<file path="config.mk">
export PLATFORM = asap7
export DESIGN_NAME = acc_mul2b
export DESIGN_NICKNAME = d
export VERILOG_FILES = /design/src/rtl/acc_mul2b.sv
export SDC_FILE = /design/constraint.sdc
export NUM_CORES = 1
export LEC_CHECK = 0
export BUFFER_PORTS_ARGS = -buffer_cell BUFx4_ASAP7_75t_R
export CAP_MARGIN = 25
export CORE_UTILIZATION = 36
export CORNER = BC
export DETAILED_ROUTE_END_ITERATION = 8
export PLACE_DENSITY = 0.7
export SLEW_MARGIN = 20
export SYNTH_ARGS = -nofsm -noshare
export SYNTH_HDL_FRONTEND = slang
export SYNTH_SLANG_ARGS = --single-unit
</file>
<file path="constraint.sdc">
# times in ps, capacitances in fF
create_clock -name clk -period 560 [get_ports clk]
set_input_delay 112 -clock clk [delete_from_list [all_inputs] [get_ports clk]]
set_output_delay 112 -clock clk [all_outputs]
set_load 2 [all_outputs]
</file>
<file path="src/rtl/acc_mul2b.sv">
// Multiply-accumulate back end: sums N_TERMS 4-bit products per run.
// Define ACC_MUL2B_SAT_EN to clamp acc on overflow instead of wrapping.
module acc_mul2b #(
    parameter int N_TERMS = 4,
    parameter int ACC_W   = 8,
    localparam int CNT_W  = $clog2(N_TERMS + 1)
) (
    input  logic             clk,
    input  logic             rst,
    input  logic             start,
    input  logic [3:0]       z,
    input  logic             z_valid,
    output logic             ready,
    output logic [ACC_W-1:0] acc,
    output logic [CNT_W-1:0] count,
    output logic             done,
    output logic             ovf
);

    typedef enum logic [1:0] {
        IDLE = 2'd0,
        RUN  = 2'd1,
        DONE = 2'd2
    } state_t;

    state_t           state;
    logic [ACC_W:0]   sum;
    logic             sum_ovf;
    logic [ACC_W-1:0] acc_nxt;
    logic             last;

    assign sum     = {1'b0, acc} + {{(ACC_W - 3){1'b0}}, z};
    assign sum_ovf = sum[ACC_W];
    assign last    = (count == CNT_W'(N_TERMS - 1));
    assign ready   = (state == RUN);
    assign done    = (state == DONE);

`ifdef ACC_MUL2B_SAT_EN
    assign acc_nxt = sum_ovf ? {ACC_W{1'b1}} : sum[ACC_W-1:0];
`else
    assign acc_nxt = sum[ACC_W-1:0];
`endif

    // start outranks a simultaneous accept, so that term is dropped
    always_ff @(posedge clk) begin
        if (rst) begin
            state <= IDLE;
            acc   <= '0;
            count <= '0;
            ovf   <= 1'b0;
        end else if (start) begin
            state <= RUN;
            acc   <= '0;
            count <= '0;
            ovf   <= 1'b0;
        end else begin
            unique case (state)
                IDLE: state <= IDLE;
                RUN: begin
                    if (z_valid) begin
                        acc   <= acc_nxt;
                        count <= count + 1'b1;
                        if (sum_ovf)
                            ovf <= 1'b1;
                        if (last)
                            state <= DONE;
                    end
                end
                DONE: state <= DONE;
                default: state <= IDLE;
            endcase
        end
    end

endmodule

</file>
==> run_results.csv, run 1 <==
group,metric,value,unit
run_status,status,"finished clean",
worst_setup_path,endpoint_kind,"flop",
logic_synthesis,synth-seq-cells,14,
floorplan,ios,22,
drt,first_pass_iters,3,
timing,hold_viol,0,
clocking,numCtsBuffers,3,
flow_run,maxCapViolCount,0,
finish,n_antenna_cell,0,
drt,initialDrtViolationCount,7,
drt,vias,874,
timing,setup_tns,0,ps
power,cellPowerDensity,5002,nW/um2
power,comb_power_share,15.4,%
clocking,path_clk_slew,19,ps
logic_synthesis,syn_area,11.40,um2
worst_setup_path,cp_max_fo,4,
timing,tightest_slew,61.54,ps
placement,hpwl,161.7,um
worst_hold_path,hold_start,"ovf$_SDFFE_PP0P_",
floorplan,initial_utilization,37.96,%
finish,fillerInstances,165,
placement,portBuffers,21,
logic_synthesis,syn_inst,91,
worst_hold_path,min_path_type,"flop to flop",
clocking,clkLatencyLatePin,31,ps
worst_setup_path,critPathKind,"primary input to flop",
floorplan,core_area,30.03,um2
clocking,cts_setup_buffers,0,
drt,via_per_inst,5.675,
worst_setup_path,arrival,274,ps
finish,area_growth,30.69,%
timing,slew_headroom,80.77,%
logic_synthesis,yosys_warnings,1,
logic_synthesis,synth-simple-area-share,24.68,%
floorplan,dieWidth,7.627,um
timing,holdWs,36.36,ps
clocking,clock_sinks,14,
floorplan,fp.dieArea,58.17,um2
logic_synthesis,ys_types,29,
clocking,post_cts_resized,0,
timing,skew,1.971,ps
timing,fmax,3975,MHz
worst_setup_path,startpoint,"z[0]",
timing,finalMaxSlewViolations,0,
power,clockPowerShare,32.1,%
placement,globalplace.congestion,0.4888,
grt,grt_max_degree,14,
finish,final_cell_mix,"BUFx4, INVx1, DFFHQNx1, AND2x2, AND3x1",
finish,multi_input_area,6.328,um2
grt,gr-total-overflow,0,
worst_hold_path,min_path_cells,1,
worst_hold_path,holdPathEnd,"ovf$_SDFFE_PP0P_",
clocking,cts.htree.levels,1,
worst_setup_path,r2r-start,"acc[0]$_SDFFE_PP0P_",
worst_setup_path,r2r_slack,352,ps
clocking,cts_tree,"built",
timing,rsz0062_at_grt,"false",
drt,remaining_drc_errors,0,
worst_setup_path,rr_worst_depth,7,
finish,finalNetCount,124,
timing,setup_viol,0,
finish,fin_util,49.61,%
finish,seqCellArea,4.082,um2
logic_synthesis,synthAdderAreaFrac,1.790,%
grt,grtUsageTotal,4.650,%
worst_setup_path,crit_required,583,ps
placement,dp_worst_setup_slack,271.9,ps
timing,period_share,44.92,%
clocking,clockRootBuffer,"BUFx2",
timing,period_needed,251.5,ps
power,power_switching,0.00001884,W
power,p_int,0.00005569,W
power,leakage,9.830,nW
grt,grt_pass1_wl,352,um
grt,grt_pass1_vias,889,
logic_synthesis,synth_fp_nets,100,
drt,ant_nets,0,
floorplan,die_y,7.627,um
drt,drt_wl_total,201,um
power,worst_ir_drop_vdd,2573,uV
logic_synthesis,synth_comb_area_leader,"simple AND/OR/NAND/NOR gates",
logic_synthesis,synth_xor_area_share,5.627,%
power,seqPwrFrac,52.5,%
timing,finalWorstSetupSlack,308.5,ps
worst_setup_path,timing.rr.end,"ovf$_SDFFE_PP0P_",
clocking,cts_hold_buf,0,
clocking,clockBufferDepth,2,
logic_synthesis,seq_area_frac_synth,35.81,%
logic_synthesis,synth_compound_area_share,23.40,%
finish,post_route_cells_drive_above_1_share,45.61,%
floorplan,rows,20,
power,swShare,25.27,%
logic_synthesis,syn_avg_cell_area,0.1253,um2
finish,layout_commonest_cell,"BUFx4",
drt,wl_per_cell,1.305,um
worst_setup_path,critPathLaunchType,"primary input",
==> cell families (layout without fill, tap and decap cells) <==
| group | Yosys count | in the layout |
|---|---|---|
| xor+xnor | 4 | 4 |
| compound gates | 22 | 22 |
| buf+inv | 21 | 44 |
| flops | 14 | 14 |
| simple gates | 29 | 29 |
| fa+ha+maj | 1 | 1 |
==> synthesized netlist by cell type (all sizes together) <==
| cell type | n | share of area, % |
|---|---|---|
| DFFHQN | 14 | 36 |
| OAI21 | 2 | 2.0 |
| AOI22 | 1 | 1.3 |
| AND3 | 7 | 5.5 |
| AND4 | 2 | 1.8 |
| OR5 | 1 | 1.0 |
| NAND2 | 1 | 0.77 |
| OR2 | 1 | 0.77 |
| BUF | 2 | 1.3 |
| AO221 | 1 | 1.4 |
| FA | 1 | 1.8 |
| XNOR2 | 4 | 5.6 |
| INV | 19 | 7.4 |
| OR4 | 1 | 1.0 |
| OR3 | 7 | 6.3 |
| OA22 | 1 | 1.3 |
| OA21 | 4 | 3.6 |
| AO32 | 1 | 1.0 |
| NOR2 | 1 | 0.77 |
| AOI221 | 2 | 3.6 |
| AOI21 | 3 | 3.1 |
| OA211 | 3 | 3.1 |
| AO21 | 4 | 3.1 |
| AND2 | 7 | 5.4 |
| NOR3 | 1 | 1.4 |
==> worst max-delay path by stage <==
stage | to | slack, ps | depth (start not counted)
2_1_floorplan | ovf$_SDFFE_PP0P_ | 294 | 6
6_report | ovf$_SDFFE_PP0P_ | 308 | 7
3_5_place_dp | ovf$_SDFFE_PP0P_ | 272 | 7
3_3_place_gp | ovf$_SDFFE_PP0P_ | 274 | 7
4_1_cts | ovf$_SDFFE_PP0P_ | 309 | 7
5_1_grt | ovf$_SDFFE_PP0P_ | 306 | 7
==> per-layer routing <==
metal | GRT usage, % | wire, um
M2 | 9.879 | 81
M5 | 1.515 | 7
M4 | 2.686 | 19
M3 | 8.792 | 91
M6 | 0 | 0
M7 | 0 | 0
==> critical path, stage by stage <==
cell and delay (ps):
BUFx4 16, AND2x2 19, FAx1 21, OA22x2 28, AO221x2 29, OR5x1 38
AOI21x1 10
==> state kept, by name, summed over array words and instances, names as in the netlist <==
register	count
state	2
ovf	1
count	3
acc	8
==> power by group through the flow <==
stage / sequential, W / combinational, W / clock [W]
floorplan: 0.0000405 / 0.00000737 / 0
global placement: 0.0000406 / 0.0000114 / 0
detailed placement: 0.0000406 / 0.0000115 / 0
CTS: 0.0000391 / 0.0000116 / 0.0000245
global route: 0.0000391 / 0.0000120 / 0.0000256
finish: 0.0000391 / 0.0000115 / 0.0000239
==> through the flow <==
step	total power, W	cells	instance area [um2]
floorplan	0.00004787	91	11.40
global route	0.00007672	154	14.90
finish	0.00007454	154	14.90
CTS	0.00007521	154	14.90
detailed placement	0.00005210	150	14.57
global placement	0.00005197	150	14.57
==> cell type report <==
class / instances / share of cell area (%)
tap: 40 / 7.828
sequential: 14 / 27.40
inverter: 19 / 5.675
timing repair buffer: 21 / 14.38
multi-input combinational: 56 / 42.47
clock buffer: 4 / 2.250
No activity file was read; power rests on OpenSTA's default activity.
==> inputs of run 2 (changes only) <==
- PLACE_DENSITY: 0.7 -> 0.72
- clock period: 560 -> 205 ps (I/O delays scaled with it)
==> run 2 against run 1 <==
Against the previous run:
- die area is the same
- critical endpoint unchanged
- sequential power grew to 2.7 times the previous value
- hold slack lost 19 ps
- clock power grew to 2.8 times the previous value
- total power grew to 2.8 times the previous value
- critical path type is now flop to flop
- routed wire length grew 2.0%
- flip-flop and latch count did not move
- non-clock buffer count increased by 9
- global-route usage is essentially flat
==> run_results.csv, run 2 (synthesis results as in run 1) <==
group,metric,value,unit
run_status,status,"finished clean",
timing,setup_viol,0,
drt,vias,870,
finish,fin_util,52.28,%
floorplan,initial_utilization,37.96,%
worst_setup_path,arrival,219,ps
power,clockPowerShare,31.8,%
worst_hold_path,hold_start,"rst",
floorplan,fp.dieArea,58.17,um2
timing,finalWorstSetupSlack,9.523,ps
timing,fmax,5116,MHz
timing,skew,2.102,ps
grt,grt_pass1_wl,359,um
finish,n_antenna_cell,0,
timing,slew_headroom,87.62,%
finish,largest-register,"acc",
timing,setup_tns,0,ps
finish,fillerInstances,167,
clocking,post_cts_resized,0,
clocking,clock_sinks,14,
drt,first_pass_iters,2,
floorplan,dieWidth,7.627,um
worst_setup_path,rr_worst_depth,7,
placement,post_dp_cell_area,15.37,um2
placement,dp_worst_setup_slack,-0.5950,ps
flow_run,maxCapViolCount,0,
drt,ant_nets,0,
finish,largest_reg_flops,8,
timing,period_needed,195.5,ps
finish,finalNetCount,133,
placement,globalplace.congestion,0.4942,
placement,portBuffers,21,
clocking,path_clk_slew,19,ps
timing,rsz0062_at_grt,"false",
timing,holdWs,17.52,ps
worst_hold_path,min_path_type,"primary input to flop",
clocking,clockRootBuffer,"BUFx2",
power,seqPwrFrac,51.6,%
drt,wl_per_cell,1.258,um
timing,hold_viol,0,
power,cellPowerDensity,13190,nW/um2
drt,remaining_drc_errors,0,
worst_setup_path,endpoint_kind,"flop",
worst_setup_path,r2r_slack,10,ps
floorplan,ios,22,
clocking,cts_setup_buffers,0,
finish,final_cell_mix,"BUFx4, INVx1, DFFHQNx1, BUFx3, AND2x2",
clocking,numCtsBuffers,3,
power,swShare,25.38,%
grt,grt_pass1_vias,868,
worst_hold_path,holdPathEnd,"state[0]$_SDFFE_PP0P_",
worst_setup_path,timing.rr.end,"ovf$_SDFFE_PP0P_",
timing,finalMaxSlewViolations,0,
power,power_switching,0.00005259,W
power,worst_ir_drop_vdd,8170,uV
finish,postLayoutCellArea,15.70,um2
power,p_int,0.0001546,W
floorplan,core_area,30.03,um2
clocking,clockBufferDepth,2,
finish,area_growth,37.72,%
timing,period_share,95.35,%
worst_hold_path,min_path_cells,2,
finish,layout_commonest_cell,"BUFx4",
grt,grt_max_degree,11,
finish,largestRegisters,"acc (8), count (3), state (2)",
drt,drt_wl_total,205,um
worst_setup_path,crit_required,228,ps
power,comb_power_share,16.5,%
worst_setup_path,r2r-start,"acc[0]$_SDFFE_PP0P_",
clocking,cts_hold_buf,0,
grt,gr-total-overflow,0,
floorplan,rows,20,
finish,post_route_cells_drive_above_1_share,50.41,%
placement,hpwl,173.1,um
clocking,clkLatencyLatePin,31,ps
drt,via_per_inst,5.337,
clocking,cts.htree.levels,1,
timing,tightest_slew,39.63,ps
drt,initialDrtViolationCount,11,
grt,grtUsageTotal,4.674,%
worst_setup_path,critPathKind,"flop to flop",
power,leakage,10.86,nW
clocking,cts_tree,"built",
floorplan,die_y,7.627,um
worst_setup_path,critPathLaunchType,"flop",
worst_setup_path,cp_max_fo,3,
[run 2: cell count changes in the layout (fill, tap and decap cells not counted), sizes merged]
cell  delta
BUF      +9
[run 2: through the flow]
| step | cells | power, W |
|---|---|---|
| after floorplan | 91 | 0.0001308 |
| after global placement | 159 | 0.0001449 |
| after detailed placement | 159 | 0.0001453 |
| after CTS | 163 | 0.0002088 |
| after global routing | 163 | 0.0002127 |
| final | 163 | 0.0002072 |
[run 2: cell type report]
type,count,area (um2),share of cell area (%)
repair buffers,30,2.931,18.66
inverters,19,0.8602,5.478
multi-input cells,56,6.328,40.30
flip-flops and latches,14,4.082,26.00
well taps,40,1.166,7.428
clock buffers,4,0.3353,2.136
[run 2: worst max path at each step]
stage                              startpoint               end  slack (ps)  depth (start not counted)
after floorplan           acc[0]$_SDFFE_PP0P_  ovf$_SDFFE_PP0P_           2                          7
after global placement                   z[0]  ovf$_SDFFE_PP0P_         0.5                          7
after detailed placement                 z[0]  ovf$_SDFFE_PP0P_        -0.6                          7
after CTS                 acc[0]$_SDFFE_PP0P_  ovf$_SDFFE_PP0P_           9                          7
after global routing      acc[0]$_SDFFE_PP0P_  ovf$_SDFFE_PP0P_           4                          7
final                     acc[0]$_SDFFE_PP0P_  ovf$_SDFFE_PP0P_          10                          7
[run 2: power groups by stage]
stage	clock network [W]	logic [W]	registers (W)
after CTS	0.0000674	0.0000345	0.000107
after detailed placement	0	0.0000344	0.000111
after global placement	0	0.0000341	0.000111
final	0.0000659	0.0000343	0.000107
after global routing	0.0000700	0.0000357	0.000107
after floorplan	0	0.0000201	0.000111
[run 2: critical path, cell delays in order, from the launching register on]
cell and delay, ps:
DFFHQNx1 42, INVx2 10, AND2x2 18, FAx1 19, OA22x2 24, AO221x2 26
OR5x1 37, AOI21x1 10
[run 2: per-layer routing]
metal	track usage (%)	part of all wire (%)	wire length [um]	vias up
M6	0	0	0	0
M5	0.7215	2.0	4	0
M3	9.115	48	98	39
M1	-	-	-	373
M4	2.615	8.8	18	11
M7	0	0	0	-
M2	10.39	41	85	447
==> inputs of run 3 (changes only) <==
- SETUP_SLACK_MARGIN: default -> 30.0
==> run 3 against run 2 <==
Against the previous run:
- register-to-register slack gained 3 ps
- combinational power shrank 2%
- worst setup slack gained 3.4 ps
- cell area shrank 1.2%
- die area is the same
- global-route usage is essentially flat
- flip-flop and latch count is the same
- non-clock buffer count shrank 3
- largest power group unchanged
- sequential power is essentially flat
- first-iteration DRC count shrank 9.1%
- cell count shrank 1.8%
==> run_results.csv, run 3 (synthesis results as in run 1) <==
group,metric,value,unit
worst_setup_path,endpoint_kind,"flop",
finish,layout_commonest_cell,"BUFx4",
timing,finalMaxSlewViolations,0,
worst_setup_path,critPathSlowestCell,"DFFHQNx1",
floorplan,core_area,30.03,um2
clocking,cts_hold_buf,0,
power,leakage,10.63,nW
timing,skew,2.470,ps
drt,first_pass_iters,2,
worst_setup_path,r2r-start,"acc[0]$_SDFFE_PP0P_",
finish,fillerInstances,164,
grt,grt_pass1_vias,864,
worst_setup_path,rr_worst_depth,7,
finish,n_antenna_cell,0,
finish,largestRegisters,"acc (8), count (3), state (2)",
worst_setup_path,cp_max_fo,4,
finish,multi_input_area,6.386,um2
floorplan,dieWidth,7.627,um
clocking,cts_tree,"built",
placement,hpwl,174.2,um
finish,post_route_cells_drive_above_1_share,50.00,%
worst_setup_path,critPathMaxStageDelay,43,ps
worst_setup_path,critPathLaunchType,"flop",
worst_hold_path,min_path_cells,2,
floorplan,ios,22,
finish,finalNetCount,130,
worst_setup_path,crit_required,228,ps
power,total_power,0.0002082,W
placement,globalplace.congestion,0.4883,
finish,fin_util,51.65,%
drt,wl_m3,95,um
drt,initialDrtViolationCount,10,
floorplan,fp.dieArea,58.17,um2
drt,m4_length,21,um
clocking,clockRootBuffer,"BUFx2",
clocking,clkLatencyLatePin,32,ps
timing,setup_tns,0,ps
clocking,clock_sinks,14,
drt,via_per_inst,5.413,
timing,hold_viol,0,
floorplan,die_y,7.627,um
timing,setup_viol,0,
worst_setup_path,critPathKind,"flop to flop",
worst_setup_path,path_delay_family,"compound AO/OA/AOI/OAI gates",
run_status,status,"finished clean",
timing,slew_headroom,87.33,%
worst_hold_path,hold_start,"rst",
placement,portBuffers,21,
timing,finalWorstSetupSlack,12.89,ps
timing,rsz0062_at_grt,"true",
worst_setup_path,arrival,215,ps
clocking,clockBufferDepth,2,
finish,seqCellArea,4.082,um2
clocking,cts.htree.levels,1,
floorplan,rows,20,
power,cellPowerDensity,13420,nW/um2
worst_setup_path,cp.depth,7,
grt,grt_max_degree,9,
drt,remaining_drc_errors,0,
placement,dp_worst_setup_slack,2.974,ps
timing,fmax,5205,MHz
drt,wl_per_cell,1.319,um
clocking,numCtsBuffers,3,
worst_setup_path,crit_chain,"INVx2, AND2x4, FAx1, OA22x2, AO221x2, OR5x1, AOI21x1",
flow_run,maxCapViolCount,0,
worst_setup_path,critPathBufInv,1,
timing,period_share,93.71,%
power,worst_ir_drop_vdd,5898,uV
grt,grt_pass1_wl,360,um
finish,largest_reg_flops,8,
finish,largest-register,"acc",
drt,ant_nets,0,
worst_setup_path,startpoint,"acc[0]$_SDFFE_PP0P_",
grt,gr-total-overflow,0,
timing,tightest_slew,40.56,ps
clocking,path_clk_slew,21,ps
drt,drt_wl_total,211,um
floorplan,initial_utilization,37.96,%
finish,final_cell_mix,"BUFx4, INVx1, DFFHQNx1",
drt,wirelength_m2,88,um
finish,area_growth,36.06,%
grt,grtUsageTotal,4.637,%
drt,vias,866,
timing,period_needed,192.1,ps
worst_hold_path,min_path_type,"primary input to flop",
-- run 3: cell types whose count changed in the layout (fill, tap and decap cells not counted) --
cell | before | now
BUFx3 | 9 | 6
AND2x2 | 7 | 6
AND2x4 | 0 | 1
INVx1 | 17 | 16
INVx2 | 2 | 3
-- run 3: through the flow --
| step | hold slack (ps) | instance area [um2] | cells |
|---|---|---|---|
| 3_5_place_dp | 37.27 | 14.92 | 153 |
| 6_report | 18.06 | 15.51 | 160 |
| 4_1_cts | 17.95 | 15.43 | 159 |
| 5_1_grt | 17.40 | 15.51 | 160 |
| 2_1_floorplan | 35.20 | 11.49 | 91 |
| 3_3_place_gp | 36.37 | 14.92 | 153 |
-- run 3: final timing paths --
path                            slack [ps]                    end
worst max-delay path                    13       ovf$_SDFFE_PP0P_
worst min-delay path                    18  state[0]$_SDFFE_PP0P_
worst min register to register          37       ovf$_SDFFE_PP0P_
worst max register to register          13       ovf$_SDFFE_PP0P_
-- run 3: worst reg2reg max path, delay by kind of cell (launching register included) --
kind / cells / stage delay [ps]
DFF: 1 / 43
AOI/OAI and AO/OA: 3 / 64
adders and majority gates: 1 / 18
buffers and inverters: 1 / 11
and+or+nand+nor: 2 / 47
-- run 3: metal layers --
| layer | part of all wire, % | global-route usage (%) |
|---|---|---|
| M2 | 42 | 10.52 |
| M3 | 45 | 8.846 |
| M4 | 10 | 2.403 |
| M5 | 2.4 | 0.9380 |
| M6 | 0 | 0 |
| M7 | 0 | 0 |
-- run 3: what timing repair did --
action / 4_1_cts / 5_1_grt
pin swaps: 2 / 2
endpoints found under the setup margin: 5 / 6
setup buffers: 2 / 1
resized for setup: 0 / 0
-- run 3: where the power goes --
group / switching (W) / leakage, nW / total (W) / internal, W
logic: 0.0000160 / 8.11 / 0.0000337 / 0.0000177
clock network: 0.0000361 / 0.217 / 0.0000676 / 0.0000315
registers: 0.00000219 / 2.30 / 0.000107 / 0.000105
-- run 3: final cells by class --
class	instances	area share, %
Multi-Input combinational cell	56	41.17
Sequential cell	14	26.32
Timing Repair Buffer	27	17.20
Tap cell	40	7.519
Inverter	19	5.639
Clock buffer	4	2.162
